`src/rtl/sram1rw_ctrl_pkg.sv`:
```
// Shared defaults, word/address types and controller state encoding for the
// single-port SRAM request controller.
package sram1rw_ctrl_pkg;

    localparam int DEF_ADDR_W = 10;
    localparam int DEF_DATA_W = 17;
    localparam int DEF_DEPTH  = 1024;

    typedef logic [DEF_ADDR_W-1:0] addr_t;
    typedef logic [DEF_DATA_W-1:0] data_t;

    typedef enum logic {
        ST_IDLE = 1'b0,
        ST_FILL = 1'b1
    } state_t;

endpackage

```
`src/rtl/sram1rw_rsp_fifo.sv`:
```
// Two-entry read-response queue; head is presented combinationally and stays
// put until popped.
module sram1rw_rsp_fifo #(
    parameter int DATA_W = 17
) (
    input  logic              clk,
    input  logic              reset_n,
    input  logic              push,
    input  logic [DATA_W-1:0] push_data,
    input  logic              pop,
    output logic              valid,
    output logic [DATA_W-1:0] head,
    output logic [1:0]        count
);

    logic [DATA_W-1:0] mem_q [2];
    logic [DATA_W-1:0] mem_d [2];
    logic              wr_ptr_q, wr_ptr_d;
    logic              rd_ptr_q, rd_ptr_d;
    logic [1:0]        count_q, count_d;
    logic              do_push, do_pop;

    // A push while full is only taken if the head leaves in the same cycle.
    assign do_pop  = pop & (count_q != 2'd0);
    assign do_push = push & ((count_q != 2'd2) | do_pop);

    always_comb begin
        mem_d    = mem_q;
        wr_ptr_d = wr_ptr_q;
        rd_ptr_d = rd_ptr_q;
        count_d  = count_q;
        if (do_push) begin
            mem_d[wr_ptr_q] = push_data;
            wr_ptr_d        = ~wr_ptr_q;
        end
        if (do_pop) begin
            rd_ptr_d = ~rd_ptr_q;
        end
        case ({do_push, do_pop})
            2'b10:   count_d = count_q + 2'd1;
            2'b01:   count_d = count_q - 2'd1;
            default: count_d = count_q;
        endcase
    end

    always_ff @(posedge clk) begin
        if (!reset_n) begin
            wr_ptr_q <= 1'b0;
            rd_ptr_q <= 1'b0;
            count_q  <= 2'd0;
        end else begin
            wr_ptr_q <= wr_ptr_d;
            rd_ptr_q <= rd_ptr_d;
            count_q  <= count_d;
        end
    end

    always_ff @(posedge clk) begin
        for (int i = 0; i < 2; i++) begin
            mem_q[i] <= mem_d[i];
        end
    end

    assign valid = (count_q != 2'd0);
    assign head  = mem_q[rd_ptr_q];
    assign count = count_q;

endmodule

```
`src/rtl/sram1rw_req_ctrl.sv`:
```
// Valid/ready front end for a 1RW synchronous SRAM with in-order read responses.
// Optional SRAM1RW_CTRL_ZERO_FILL_EN clears the whole array after reset.
module sram1rw_req_ctrl
    import sram1rw_ctrl_pkg::*;
#(
    parameter int ADDR_W = DEF_ADDR_W,
    parameter int DATA_W = DEF_DATA_W,
    parameter int DEPTH  = DEF_DEPTH
) (
    input  logic              clock,
    input  logic              reset_n,
    input  logic              req_valid,
    output logic              req_ready,
    input  logic              req_write,
    input  logic [ADDR_W-1:0] req_addr,
    input  logic [DATA_W-1:0] req_wdata,
    output logic              rsp_valid,
    input  logic              rsp_ready,
    output logic [DATA_W-1:0] rsp_rdata,
    output logic [ADDR_W-1:0] sram_a,
    output logic [DATA_W-1:0] sram_i,
    output logic              sram_csb,
    output logic              sram_web,
    output logic              sram_oeb,
    input  logic [DATA_W-1:0] sram_o,
    output logic              busy
);

    logic       rd_pending_q, rd_pending_d;
    logic       fire, pop, fill_active;
    logic [1:0] count;
    logic [2:0] occupancy;

`ifdef SRAM1RW_CTRL_ZERO_FILL_EN
    localparam logic [ADDR_W-1:0] FILL_LAST = ADDR_W'(DEPTH - 1);

    state_t            state_q, state_d;
    logic [ADDR_W-1:0] fill_cnt_q, fill_cnt_d;

    always_comb begin
        state_d    = state_q;
        fill_cnt_d = fill_cnt_q;
        case (state_q)
            ST_FILL: begin
                fill_cnt_d = fill_cnt_q + 1'b1;
                if (fill_cnt_q == FILL_LAST) begin
                    state_d    = ST_IDLE;
                    fill_cnt_d = '0;
                end
            end
            default: ;
        endcase
    end

    // Reset parks the FSM at the start of the fill so it restarts from 0.
    always_ff @(posedge clock) begin
        if (!reset_n) begin
            state_q    <= ST_FILL;
            fill_cnt_q <= '0;
        end else begin
            state_q    <= state_d;
            fill_cnt_q <= fill_cnt_d;
        end
    end

    assign fill_active = (state_q == ST_FILL);
`else
    assign fill_active = 1'b0;
`endif

    assign busy = ~reset_n | fill_active;

    // Slots already promised: queued responses plus a read landing this cycle.
    assign pop       = rsp_valid & rsp_ready;
    assign occupancy = {1'b0, count} + {2'b00, rd_pending_q} - {2'b00, pop};
    assign req_ready = ~busy & (occupancy < 3'd2);
    assign fire      = req_valid & req_ready;

    assign rd_pending_d = fire & ~req_write;

    always_ff @(posedge clock) begin
        if (!reset_n) begin
            rd_pending_q <= 1'b0;
        end else begin
            rd_pending_q <= rd_pending_d;
        end
    end

    always_comb begin
        sram_csb = 1'b1;
        sram_web = 1'b1;
        sram_oeb = 1'b1;
        sram_a   = req_addr;
        sram_i   = req_wdata;
`ifdef SRAM1RW_CTRL_ZERO_FILL_EN
        if (reset_n && fill_active) begin
            sram_csb = 1'b0;
            sram_web = 1'b0;
            sram_a   = fill_cnt_q;
            sram_i   = '0;
        end else
`endif
        if (fire) begin
            sram_csb = 1'b0;
            sram_web = ~req_write;
            sram_oeb = req_write;
        end
    end

    sram1rw_rsp_fifo #(
        .DATA_W (DATA_W)
    ) u_rsp_fifo (
        .clk       (clock),
        .reset_n   (reset_n),
        .push      (rd_pending_q),
        .push_data (sram_o),
        .pop       (pop),
        .valid     (rsp_valid),
        .head      (rsp_rdata),
        .count     (count)
    );

endmodule

```
`config.mk`:
```
export PLATFORM = ihp-sg13g2
export DESIGN_NAME = sram1rw_req_ctrl
export DESIGN_NICKNAME = d
export VERILOG_FILES = /design/src/rtl/sram1rw_ctrl_pkg.sv /design/src/rtl/sram1rw_rsp_fifo.sv /design/src/rtl/sram1rw_req_ctrl.sv
export SDC_FILE = /design/constraint.sdc
export NUM_CORES = 1
export LEC_CHECK = 0
export BUFFER_PORTS_ARGS = -buffer_cell sg13g2_buf_1
export CELL_PAD_IN_SITES_DETAIL_PLACEMENT = 0
export CELL_PAD_IN_SITES_GLOBAL_PLACEMENT = 1
export CORE_MARGIN = 20
export CORE_UTILIZATION = 39
export CTS_BUF_LIST = sg13g2_buf_8
export DETAILED_ROUTE_END_ITERATION = 10
export PLACE_DENSITY = 0.81
export SLEW_MARGIN = 20
export SYNTH_ARGS = -nofsm -noshare
export SYNTH_HDL_FRONTEND = slang
export SYNTH_HIERARCHICAL = 1
export SYNTH_SLANG_ARGS = --single-unit
```
`constraint.sdc`:
```
create_clock -name clock -period 1.7 [get_ports clock]
set_clock_uncertainty 0.1 [all_clocks]
set_input_delay 0.085 -clock clock [delete_from_list [all_inputs] [get_ports clock]]
set_output_delay 0.085 -clock clock [all_outputs]
set_load 0.01 [all_outputs]
```
# --- After elaboration in Yosys (flattened, before gate mapping) ---
# Cells that the tools add are included.
op_classes:
  multipliers: 0
  magnitude_cmp: 4
  div_mod_pow: 0
  bitwise_logic: 13
  add_sub_neg: 4
  n_eq_ne: 3
  muxes: 10
  n_reduce_logical: 3
  shift: 0
op_table:
  columns: ["cell", "count"]
  rows:
  - ["17-bit 2-to-1 mux", 4]
  - ["34-bit bitwise mux", 1]
  - ["17-bit demux with 1-bit select", 1]
  - ["1-bit bitwise AND", 6]
  - ["2-bit >= comparator (second input constant)", 2]
  - ["1-bit inverter", 4]
  - ["1-bit inverter with 2-bit output", 2]
  - ["2-bit one-hot mux with 2 select lines", 1]
  - ["2-bit nonzero test", 2]
  - ["2-bit by 1-bit adder with 3-bit output", 1]
  - ["3-bit by 2-bit less-than comparator with 1-bit output (second input constant)", 1]
  - ["1-bit 2-to-1 mux", 3]
  - ["3-bit by 1-bit subtractor with 3-bit output", 1]
  - ["2-bit by 1-bit adder with 2-bit output (second input constant)", 1]
  - ["2-bit by 1-bit == test with 1-bit output (second input constant)", 1]
  - ["2-bit == test (second input constant)", 1]
  - ["2-bit by 1-bit less-than comparator with 1-bit output (second input constant)", 1]
  - ["2-bit inequality test (second input constant)", 1]
  - ["2-bit by 1-bit subtractor with 2-bit output (second input constant)", 1]
  - ["1-bit logical AND", 1]
  - ["1-bit bitwise OR", 1]
totals:
  latch_bits: 0
  n_memories: 0
  in_bits: 49
  mem_bits_rw: 0
  out_inout_bits: 50
  rom_bits: 0
  reg_bits: 39

# --- Logic depth before layout (Yosys ltp) ---
# Gate-level depths: netlist (run 1).
logic_depth:
  word_depth: 7
  depth_mapped: 6

# --- By module ---
# Netlist (run 1), hierarchy kept.
modules_own_cells:
  columns: ["mod", "cells_per_inst", "area_per_inst_um2", "n_inst", "seq_area_each_um2"]
  rows:
  - ["sram1rw_rsp_fifo", 122, 3233.3, 1, 1861.6]
  - ["sram1rw_req_ctrl", 42, 388.3, 1, 49.0]

# --- Worst setup path after synthesis (run 1) ---
# OpenSTA, ideal clock, no wires.
synth_path:
  path_type: "flip-flop to flip-flop"
  startpoint: "reg u_rsp_fifo.count_q[1], in the netlist u_rsp_fifo/count[1]"
  endpoint: "reg u_rsp_fifo/mem_q[10] (netlist bit)"
  path_stages_with_launch: 7
  setup_slack_ps: 474
  required_time_ps: 1478
  setup_time_ps: 122
  path_buffers: 2
  arrival_ps: 1004
  path_cell_list: "dfrbpq_1 or2_2 and2_2 o21ai_1 buf_8 buf_16 mux2_1"
synth_via:
  elab_chain_len: 5
  word_cells_on_any_way: 6
synth_rtl:
  columns: ["element", "line", "text"]
  rows:
  - ["from (decl)", "sram1rw_rsp_fifo.sv:20", "logic [1:0] count_q, count_d;"]
  - ["from (signal assigned)", "sram1rw_rsp_fifo.sv:54", "count_q <= count_d;"]
  - ["2-bit nonzero test", "sram1rw_rsp_fifo.sv:64", "assign valid = (count_q != 2'd0);"]
  - ["net rsp_valid", "sram1rw_req_ctrl.sv:17", "output logic rsp_valid,"]
  - ["1-bit bitwise AND", "sram1rw_req_ctrl.sv:74", "assign pop = rsp_valid & rsp_ready;"]
  - ["net pop", "sram1rw_req_ctrl.sv:30", "logic fire, pop, fill_active;"]
  - ["1-bit bitwise AND", "sram1rw_rsp_fifo.sv:24", "assign do_pop = pop & (count_q != 2'd0);"]
  - ["1-bit bitwise OR", "sram1rw_rsp_fifo.sv:25", "assign do_push = push & ((count_q != 2'd2) | do_pop);"]
  - ["1-bit bitwise AND", "sram1rw_rsp_fifo.sv:25", null]
  - ["to (signal, indexed assignment)", "sram1rw_rsp_fifo.sv:60", "mem_q[i] <= mem_d[i];"]
  - ["to (decl)", "sram1rw_rsp_fifo.sv:16", "logic [DATA_W-1:0] mem_q [2];"]
# The timed path passes the listed nets, and every way through them passes these cells.
# A chain may end at the register's enable or synchronous reset.

# --- Worst setup path after layout (run 1) ---
layout_path:
  startpoint: "reg u_rsp_fifo.count_q[1], in the netlist u_rsp_fifo/count[1]"
  endpoint: "reg u_rsp_fifo/mem_q[33] (netlist bit)"
layout_via:
  elab_chain_len: 5
  word_cells_on_any_way: 6
layout_rtl:
  columns: ["element", "line"]
  rows:
  - ["2-bit nonzero test", "sram1rw_rsp_fifo.sv:64"]
  - ["1-bit bitwise AND", "sram1rw_req_ctrl.sv:74"]
  - ["net pop", "sram1rw_req_ctrl.sv:30"]
  - ["1-bit bitwise AND", "sram1rw_rsp_fifo.sv:24"]
  - ["1-bit bitwise OR", "sram1rw_rsp_fifo.sv:25"]
  - ["1-bit bitwise AND", "sram1rw_rsp_fifo.sv:25"]
# The timed path passes the listed nets, and every way through them passes these cells.

==> results of run 1 <==
[routing by layer]
layer	part of all wire	global-route usage
Metal2	0.50	0.1007
Metal3	0.48	0.07223
Metal5	0	0
Metal4	0.015	0.001803
[critical path, stage by stage, from the launching register on]
cell and delay, ps:
dfrbpq_1 230, or2_2 160, and2_2 130, o21ai_1 160, buf_1 250, mux2_2 230
[stage by stage]
| step | setup WS [ps] | hold slack (ps) | std cells | total power [mW] | util |
|---|---|---|---|---|---|
| 2_1_floorplan | 474.2 | 72.07 | 201 | 1.789 | - |
| 4_1_cts | 309.0 | 10.64 | 233 | 2.508 | 0.4790 |
| 6_report | 322.7 | 17.05 | 233 | 2.480 | 0.4790 |
| 5_1_grt | 198.4 | 12.83 | 233 | 2.568 | 0.4790 |
| 3_3_place_gp | 368.3 | 70.04 | 223 | 1.871 | 0.4540 |
| 3_5_place_dp | 315.4 | 70.04 | 223 | 1.879 | 0.4540 |
[cell type report]
class | instances | area (um^2) | share of cell area
multi-input cells | 87 | 1328 | 0.3184
tie cells | 39 | 283.0 | 0.06786
repair buffers | 55 | 415.5 | 0.09961
clock buffers | 9 | 212.3 | 0.05089
inverters | 3 | 16.33 | 0.003915
flip-flops and latches | 39 | 1911 | 0.4580
clock inverters | 1 | 5.443 | 0.001305
[flip-flops by register name, summed over array words and instances (netlist names)]
register             flops
u_rsp_fifo/wr_ptr_q      1
u_rsp_fifo/count         2
u_rsp_fifo/rd_ptr_q      1
u_rsp_fifo/mem_q        34
rd_pending_q             1
[how the worst max path moves through the flow]
stage	to	cells past startpoint	start	slack [ps]
global route	u_rsp_fifo/mem_q[33]	5	u_rsp_fifo/count[1]	200
floorplan	u_rsp_fifo/mem_q[10]	6	u_rsp_fifo/count[1]	470
detailed placement	u_rsp_fifo/mem_q[0]	5	u_rsp_fifo/count[1]	320
global placement	u_rsp_fifo/mem_q[15]	5	u_rsp_fifo/count[1]	370
finish	u_rsp_fifo/mem_q[33]	5	u_rsp_fifo/count[1]	320
CTS	u_rsp_fifo/mem_q[13]	5	u_rsp_fifo/count[1]	310
[logic make-up (layout without fill, tap and decap cells)]
family / Yosys count / in the layout / share of synthesized area
other: 2 / 39 / 0.004008
AND/OR/NAND/NOR: 22 / 22 / 0.05962
multiplexers: 53 / 53 / 0.2730
buffers and inverters: 36 / 68 / 0.1017
flip-flops: 39 / 39 / 0.5276
XOR/XNOR: 2 / 2 / 0.008016
AO/OA/AOI/OAI: 10 / 10 / 0.02605
[Yosys cell counts]
cell type  count  area, um^2
dfrbpq_1      39        1911
xnor2_1        1       14.52
nand3_1        2       18.14
inv_1          3       16.33
nand2b_1       1       9.072
buf_16         2       90.72
nor4_1         1       10.89
or2_2          1       10.89
a21oi_1        3       27.22
nand2b_2       1       14.52
and3_1         2       25.40
nor2b_1        3       27.22
and2_1         4       36.29
and2_2         1       10.89
mux2_1        38       689.5
mux2_2        15       299.4
tiehi          2       14.52
a21o_1         1       12.70
buf_2          2       18.14
o21ai_1        6       54.43
nand4_1        1       10.89
or3_1          1       12.70
nor2_1         4       29.03
buf_1         27       196.0
xor2_1         1       14.52
buf_8          2       47.17
[report_power, final]
group | total [mW] | switching [mW] | internal, mW
combinational | 0.313 | 0.116 | 0.197
clock | 0.623 | 0.233 | 0.390
sequential | 1.54 | 0.0600 | 1.48
==> flow_metrics.env, run 1 <==
export IMPL_num_vias=1179
export IMPL_drc=0
export IMPL_dr_pass1_iters=4
export IMPL_min_path_cells=3
export IMPL_r2r_end="u_rsp_fifo/mem_q[33]"
export IMPL_final_nets=283
export IMPL_mostFrequentLayoutCells="54 x buf_1, 39 x dfrbpq_1, 39 x tiehi"
export IMPL_grt_ovfl_total=0
export IMPL_min_period_ps=1377
export IMPL_rsz0062_at_grt="no"
export IMPL_start_util=0.4158
export IMPL_antenna_found_initial=0
export IMPL_place_congestion=0.5232
export IMPL_drtIter0Drc=41
export IMPL_crit_arrival_ps=1330
export IMPL_die_x_um=136.4
export IMPL_stdcell_area_um2=4171
export IMPL_fp_row_count=24
export IMPL_reg2reg_from="u_rsp_fifo/count[1]"
export IMPL_cts_tree="done"
export IMPL_wl_mm=5.425
export IMPL_fill_cells=503
export IMPL_hold_class="in2reg"
export IMPL_grt_max_degree=9
export IMPL_die_area_um2=18600
export IMPL_cts_setup_buffers=0
export IMPL_outcome="complete, no violations"
export IMPL_setup_violations=0
export IMPL_finalMaxSlewViolations=0
export IMPL_start_kind="register"
export IMPL_io_buffers=44
export IMPL_yosysUniqueCellTypes=26
export IMPL_dpl_hpwl_mm=4.390
export IMPL_cts_root_buf="buf_8"
export IMPL_drv_fanout=0
export IMPL_finalSetupTns_ps=0
export IMPL_crit_type="reg2reg"
export IMPL_maxCapViolCount=0
export IMPL_power_density_nw_per_um2=594.6
export IMPL_core_area_um2=8709
export IMPL_worstHoldStart="reset_n"
export IMPL_vdd_drop_max_uv=6343
export IMPL_cts_max_path_buffers=2
export IMPL_taps=0
export IMPL_drt_vias_per_instance=5.060
export IMPL_io_pins=99
export IMPL_power_leakage_nw=307.5
export IMPL_min_to="u_rsp_fifo/count[0]"
export IMPL_fmax_ghz=0.7261
export IMPL_grt_pass1_wl_mm=8.308
export IMPL_ff2ff_setup_slack_ps=320
export IMPL_postSynthAreaPerCell_um2=22.08
export IMPL_cts_resized=0
export IMPL_seq_area_frac_synth=0.5276
export IMPL_ys_seq_elements=39
export IMPL_ys_warn_count=4
export IMPL_wl_metal4_um=79
export IMPL_area_delta_synth_final_pct=15.18
export IMPL_htreeDepth=3
export IMPL_metal2Wirelength_mm=2.738
export IMPL_finalCritPeriodShare=0.8102
export IMPL_cp_max_fo=8
export IMPL_clk_latency_ps=170
export IMPL_netlist_instances=164
export IMPL_grt_pass1_vias=1279
export IMPL_cts_hold_buffers=0
export IMPL_cts_buffers=9
export IMPL_drive_gt1_frac=0.1202
export IMPL_cp_data_required_time_ps=1650
export IMPL_slew_headroom=0.9069
export IMPL_cts_num_sinks=39
export IMPL_setup_worst_path_end_class="register"
export IMPL_layout_commonest_cell="buf_1"
export IMPL_track_usage=0.04284
export IMPL_antenna_cells=0
export IMPL_ant_nets=0
export IMPL_post_drt_wl_per_cell_um=23.28
export IMPL_worst_pin_slew_ps=233.4
export IMPL_route_metal3_wl_mm=2.608
export IMPL_die_height_um=136.4
export IMPL_cts_clk_slew_worst_paths_ps=30
export IMPL_report_final_hold_viol_count=0
export IMPL_placed_area_um2=3954
export IMPL_r2r_cells=5
export IMPL_syn_area_um2=3622
Note: power is estimated with default switching activity, not from simulation.
==> run 2: changes to the inputs <==
--- a/config.mk
+++ b/config.mk
@@ -5,11 +5,12 @@
 export SDC_FILE = /design/constraint.sdc
 export NUM_CORES = 1
 export LEC_CHECK = 0
+export ABC_AREA = 1
 export BUFFER_PORTS_ARGS = -buffer_cell sg13g2_buf_1
 export CELL_PAD_IN_SITES_DETAIL_PLACEMENT = 0
 export CELL_PAD_IN_SITES_GLOBAL_PLACEMENT = 1
 export CORE_MARGIN = 20
-export CORE_UTILIZATION = 39
+export CORE_UTILIZATION = 37
 export CTS_BUF_LIST = sg13g2_buf_8
 export DETAILED_ROUTE_END_ITERATION = 10
 export PLACE_DENSITY = 0.81
==> constraint.sdc (replaced) <==
create_clock -name clock -period 1.4 [get_ports clock]
set_clock_uncertainty 0.1 [all_clocks]
set_input_delay 0.07 -clock clock [delete_from_list [all_inputs] [get_ports clock]]
set_output_delay 0.07 -clock clock [all_outputs]
set_load 0.01 [all_outputs]
==> run 2 against run 1 <==
Non-clock buffer count is 29 higher. Clock power grew 22%. Combinational power rose by 41%.
==> flow_metrics.env, run 2 <==
export IMPL_combPwrFrac=0.142
export IMPL_min_period_ps=1302
export IMPL_synth_compound_area_frac=0.1369
export IMPL_route_metal3_wl_mm=2.849
export IMPL_wl_metal4_um=63
export IMPL_hold_slack_ps=7.954
export IMPL_dpl_hpwl_mm=4.794
export IMPL_rsz0062_at_grt="no"
export IMPL_worst_pin_slew_ps=212.3
export IMPL_drv_fanout=0
export IMPL_die_x_um=140.7
export IMPL_cts_root_buf="buf_8"
export IMPL_cts_buffers=9
export IMPL_area_delta_synth_final_pct=25.16
export IMPL_grt_ovfl_total=0
export IMPL_drt_vias_per_instance=4.795
export IMPL_htreeDepth=3
export IMPL_ys_seq_elements=39
export IMPL_start_kind="register"
export IMPL_layout_cells_non_filler=351
export IMPL_synth_comb_area_leader="simple AND/OR/NAND/NOR gates"
export IMPL_hold_class="in2reg"
export IMPL_power_switching_share=0.1893
export IMPL_die_height_um=140.7
export IMPL_maxCapViolCount=0
export IMPL_drtIter0Drc=58
export IMPL_ys_warn_count=4
export IMPL_regMostFlops="u_rsp_fifo/mem_q"
export IMPL_antenna_cells=0
export IMPL_wl_mm=6.344
export IMPL_finalCritPeriodShare=0.9297
export IMPL_io_pins=99
export IMPL_grt_pass1_vias=1843
export IMPL_setup_violations=0
export IMPL_die_area_um2=19790
export IMPL_crit_arrival_ps=1230
export IMPL_final_nets=401
export IMPL_drive_gt1_frac=0.1254
export IMPL_p_total_mw=3.125
export IMPL_fp_row_count=25
export IMPL_synth_top_area_share=0.5094
export IMPL_r2r_end="u_rsp_fifo/mem_q[24]"
export IMPL_slew_headroom=0.9153
export IMPL_yosysTopAreaCell="dfrbpq_1"
export IMPL_report_final_hold_viol_count=0
export IMPL_antenna_found_initial=0
export IMPL_finalMaxSlewViolations=0
export IMPL_cp_max_fo=8
export IMPL_core_area_um2=9480
export IMPL_drc=0
export IMPL_finalSetupTns_ps=0
export IMPL_setup_worst_path_end_class="register"
export IMPL_outcome="complete, no violations"
export IMPL_grt_max_degree=9
export IMPL_dr_pass1_iters=4
export IMPL_postSynthAreaPerCell_um2=14.54
export IMPL_largest_reg_flops=34
export IMPL_grt_pass1_wl_mm=10.38
export IMPL_power_frac_seq=0.615
export IMPL_syn_area_um2=3750
export IMPL_power_leakage_nw=325.6
export IMPL_switchingPower_mw=0.5914
export IMPL_mostFrequentLayoutCells="57 x buf_1, 53 x o21ai_1, 46 x nand2_1"
export IMPL_cts_tree="done"
export IMPL_io_buffers=44
export IMPL_worstHoldStart="reset_n"
export IMPL_min_to="u_rsp_fifo/rd_ptr_q"
export IMPL_synth_flop_cell="dfrbpq_1"
export IMPL_r2r_cells=12
export IMPL_netlist_top_cells_area="dfrbpq_1 51%, o21ai_1 13%, nand2_1 9.1%"
export IMPL_clk_latency_ps=170
export IMPL_start_util=0.3956
export IMPL_muxShareOfSynthArea=0
export IMPL_synth_common_cells="53 x o21ai_1, 47 x nand2_1, 40 x inv_1"
export IMPL_ff2ff_setup_slack_ps=100
export IMPL_crit_type="reg2reg"
export IMPL_power_density_nw_per_um2=665.7
export IMPL_yosysUniqueCellTypes=21
export IMPL_cts_num_sinks=39
export IMPL_stdcell_area_um2=4694
export IMPL_synth_most_common_cell="o21ai_1"
export IMPL_cp_data_required_time_ps=1330
export IMPL_place_congestion=0.5166
export IMPL_min_path_cells=3
export IMPL_layout_commonest_cell="buf_1"
export IMPL_clkPwrFrac=0.244
export IMPL_post_drt_wl_per_cell_um=18.07
export IMPL_cts_clk_slew_worst_paths_ps=30
export IMPL_reg2reg_from="u_rsp_fifo/count[1]"
export IMPL_taps=0
export IMPL_placed_area_um2=4151
export IMPL_synth_xor_area_frac=0.003870
export IMPL_vdd_drop_max_uv=6411
export IMPL_seq_area_frac_synth=0.5094
export IMPL_netlist_instances=258
export IMPL_num_vias=1683
export IMPL_metal2Wirelength_mm=3.431
export IMPL_track_usage=0.04708
export IMPL_cts_max_path_buffers=2
export IMPL_p_int_mw=2.533
export IMPL_fmax_ghz=0.7683
export IMPL_place_inst=321
export IMPL_synth_simple_gate_area_frac=0.1795
export IMPL_ant_nets=0
[run 2: changes by cell type after synthesis, moves of 15 or more]
cell	delta
inv_1	+37
o21ai_1	+47
mux2_1	-38
nand2_2	+16
nand2_1	+47
mux2_2	-15
[run 2: kinds of logic (layout without fill, tap and decap cells)]
group | count (synthesis) | count (layout)
buffers and inverters | 81 | 137
DFF | 39 | 39
xor gates and xnor gates | 1 | 1
and+or+nand+nor | 79 | 79
AOI/OAI and AO/OA | 56 | 56
other | 2 | 39
[run 2: layout make-up]
class	count	area, um^2
clock inverter	1	5.443
fill	556	4786
sequential	39	1912
clock buffer	9	212.3
inverter	43	243.1
tie	39	283.0
multi-input combinational	136	1208
timing repair buffer	84	829.2
[run 2: stage by stage]
| stage | setup slack (ps) | utilization |
|---|---|---|
| detailed placement | -14.36 | 0.4379 |
| global route | 2.081 | 0.4951 |
| finish | 98.43 | 0.4951 |
| global placement | 70.05 | 0.4379 |
| CTS | 20.01 | 0.4921 |
| floorplan | 145.4 | - |
[run 2: power groups by stage]
stage | registers (mW) | logic [mW] | clock network [mW]
after CTS | 1.92 | 0.446 | 0.781
after detailed placement | 1.93 | 0.411 | 0
after floorplan | 1.91 | 0.301 | 0
after global placement | 1.93 | 0.403 | 0
final | 1.92 | 0.442 | 0.762
after global routing | 1.94 | 0.509 | 0.826
[run 2: layer usage]
| layer | vias up | share of wire | global-route usage |
|---|---|---|---|
| Metal3 | 24 | 0.45 | 0.08019 |
| Metal4 | 0 | 0.0099 | 0.002384 |
| Metal1 | 952 | - | - |
| Metal2 | 707 | 0.54 | 0.1094 |
| Metal5 | - | 0 | 0 |
[run 2: worst max path at each step]
stage                                       to  slack, ps           startpoint  cells after the start
after CTS                 u_rsp_fifo/mem_q[12]         20  u_rsp_fifo/count[1]                     12
final                     u_rsp_fifo/mem_q[24]        100  u_rsp_fifo/count[1]                     12
after floorplan           u_rsp_fifo/mem_q[20]        150  u_rsp_fifo/count[0]                     11
after global routing      u_rsp_fifo/mem_q[33]          2  u_rsp_fifo/count[1]                     12
after global placement    u_rsp_fifo/mem_q[13]         70  u_rsp_fifo/count[1]                     12
after detailed placement  u_rsp_fifo/mem_q[13]        -10  u_rsp_fifo/count[1]                     12
[run 2: what timing repair did]
action,4_1_cts,5_1_grt
endpoints found under the hold margin,32,0
pin swaps,0,2
hold buffers,18,0
endpoints found under the setup margin,4,34
resized for setup,1,4
setup buffers,0,2
[run 2: critical path, cell delays in order, from the launching register on]
cell      delay, ps
dfrbpq_2        200
inv_1            60
nand2_2          50
nand2_2          80
inv_1            60
inv_2            40
nand3_1          60
nand2_2          80
nor2_2          110
buf_8           100
buf_4           120
nand2_2          50
o21ai_1          50
==> run 3: changes to the inputs <==
--- a/config.mk
+++ b/config.mk
@@ -10,10 +10,10 @@
 export CELL_PAD_IN_SITES_DETAIL_PLACEMENT = 0
 export CELL_PAD_IN_SITES_GLOBAL_PLACEMENT = 1
 export CORE_MARGIN = 20
-export CORE_UTILIZATION = 37
-export CTS_BUF_LIST = sg13g2_buf_8
+export CORE_UTILIZATION = 36
+export CTS_BUF_LIST = sg13g2_buf_8 sg13g2_buf_16
 export DETAILED_ROUTE_END_ITERATION = 10
-export PLACE_DENSITY = 0.81
+export PLACE_DENSITY = 0.79
 export SLEW_MARGIN = 20
 export SYNTH_ARGS = -nofsm -noshare
 export SYNTH_HDL_FRONTEND = slang
==> run 3 against run 2 <==
Non-clock buffer count fell by 1. Flip-flop and latch count did not move. Largest cell class unchanged. Critical path type unchanged. Combinational power rose by 0.9%. Wire length rose by 2.5%. Die area rose by 2.0%. Critical endpoint unchanged. Clock power barely moved.
==> flow_metrics.env, run 3 (synthesis gave the netlist of run 2 again) <==
export IMPL_htreeDepth=3
export IMPL_hold_slack_ps=1.715
export IMPL_layout_cells_non_filler=350
export IMPL_wl_mm=6.505
export IMPL_min_period_ps=1274
export IMPL_cp_data_required_time_ps=1340
export IMPL_die_area_um2=20180
export IMPL_dr_pass1_iters=4
export IMPL_cp_max_fo=8
export IMPL_core_area_um2=10000
export IMPL_fill_cells=617
export IMPL_worst_pin_slew_ps=198.2
export IMPL_setup_worst_path_end_class="register"
export IMPL_drive_gt1_frac=0.1257
export IMPL_drc=0
export IMPL_start_util=0.3750
export IMPL_crit_type="reg2reg"
export IMPL_area_delta_synth_final_pct=26.12
export IMPL_p_total_mw=3.130
export IMPL_layout_commonest_cell="buf_1"
export IMPL_cts_max_path_buffers=2
export IMPL_setup_violations=0
export IMPL_path_cells="inv_4 -> nand2_2 -> nand2_2 -> inv_1 -> inv_2 -> nand3_1 -> nand2_2 -> nor2_2 -> buf_8 -> buf_8 -> nand2_2 -> o21ai_1"
export IMPL_die_x_um=142.1
export IMPL_cts_buffers=9
export IMPL_report_final_hold_viol_count=0
export IMPL_dpl_hpwl_mm=5.021
export IMPL_stdcell_area_um2=4730
export IMPL_cts_tree="done"
export IMPL_crit_top_cell="nand2_2"
export IMPL_crit_family="simple AND/OR/NAND/NOR gates"
export IMPL_fp_row_count=26
export IMPL_drv_fanout=0
export IMPL_post_drt_wl_per_cell_um=18.59
export IMPL_power_density_nw_per_um2=661.8
export IMPL_vdd_drop_max_uv=10430
export IMPL_grt_ovfl_total=0
export IMPL_cp_slowest_cell="dfrbpq_1"
export IMPL_place_congestion=0.5240
export IMPL_io_buffers=44
export IMPL_finalMaxSlewViolations=0
export IMPL_ff2ff_setup_slack_ps=130
export IMPL_final_util=0.4730
export IMPL_ant_nets=0
export IMPL_final_nets=400
export IMPL_io_pins=99
export IMPL_crit_arrival_ps=1210
export IMPL_clk_latency_ps=170
export IMPL_die_height_um=142.1
export IMPL_start_kind="register"
export IMPL_drtIter0Drc=38
export IMPL_finalCritPeriodShare=0.9100
export IMPL_place_inst=319
export IMPL_taps=0
export IMPL_antenna_cells=0
export IMPL_antenna_found_initial=0
export IMPL_max_stage_delay_ps=200
export IMPL_track_usage=0.04575
export IMPL_mostFrequentLayoutCells="55 x buf_1, 53 x o21ai_1, 46 x nand2_1"
export IMPL_num_vias=1665
export IMPL_cts_num_sinks=39
export IMPL_fmax_ghz=0.7849
export IMPL_maxCapViolCount=0
export IMPL_power_leakage_nw=353.7
export IMPL_grt_max_degree=9
export IMPL_placed_area_um2=4171
export IMPL_cts_root_buf="buf_8"
export IMPL_drt_vias_per_instance=4.757
export IMPL_hold_class="in2reg"
export IMPL_grt_pass1_vias=1710
export IMPL_slew_headroom=0.9209
export IMPL_largest_reg_flops=34
export IMPL_cts_clk_slew_worst_paths_ps=30
export IMPL_outcome="complete, no violations"
export IMPL_path_buf_inv=5
export IMPL_grt_pass1_wl_mm=10.08
export IMPL_regMostFlops="u_rsp_fifo/mem_q"
## run 3: repair_timing
item / 4_1_cts / 5_1_grt
setup buffers: 0 / 3
gates resized for setup: 1 / 7
hold endpoints to repair: 34 / 0
pin swaps: 0 / 1
setup endpoints to repair: 5 / 30
hold buffers: 18 / 0
## run 3: path summary, 6_finish.rpt
| kind | end | from | cells after the start |
|---|---|---|---|
| setup / recovery | u_rsp_fifo/mem_q[24] | u_rsp_fifo/count[0] | 12 |
| hold / removal | u_rsp_fifo/rd_ptr_q | reset_n | 3 |
| hold reg to reg | u_rsp_fifo/mem_q[11] | u_rsp_fifo/mem_q[11] | 2 |
| setup reg to reg | u_rsp_fifo/mem_q[24] | u_rsp_fifo/count[0] | 12 |
## run 3: worst register-to-register path: cells and delay by family, from the launching register on
family / cells / stage delay [ps]
buffers and inverters: 5 / 350
flip-flops: 1 / 200
AND/OR/NAND/NOR: 6 / 440
AO/OA/AOI/OAI: 1 / 40
## run 3: cell type report
class                           instances  area (um^2)  area share
Clock buffer                            9        212.3     0.04488
Tie cell                               39        283.0     0.05984
Inverter                               43        243.1     0.05140
Timing Repair Buffer                   83        867.3      0.1834
Clock inverter                          1        5.443    0.001151
Sequential cell                        39         1911      0.4039
Multi-Input combinational cell        136         1208      0.2555
## run 3: report_power, final
group / internal, mW / switching [mW]
combinational: 0.209 / 0.236
sequential: 1.85 / 0.0671
clock: 0.473 / 0.291
total: 2.54 / 0.594
## run 3: per-layer routing
layer	vias to the layer above	routed length, um	GRT usage
Metal4	0	56	0.001175
Metal2	698	3581	0.1184
Metal1	947	-	-
Metal5	-	0	0
Metal3	20	2866	0.06966
## run 3: per-stage QoR
stage | worst slack [ps] | setup TNS (ps)
global route | -2.606 | -4.610
CTS | 0.8971 | 0
floorplan | 145.4 | 0
detailed placement | -10.34 | -15.49
global placement | 72.39 | 0
finish | 125.9 | 0
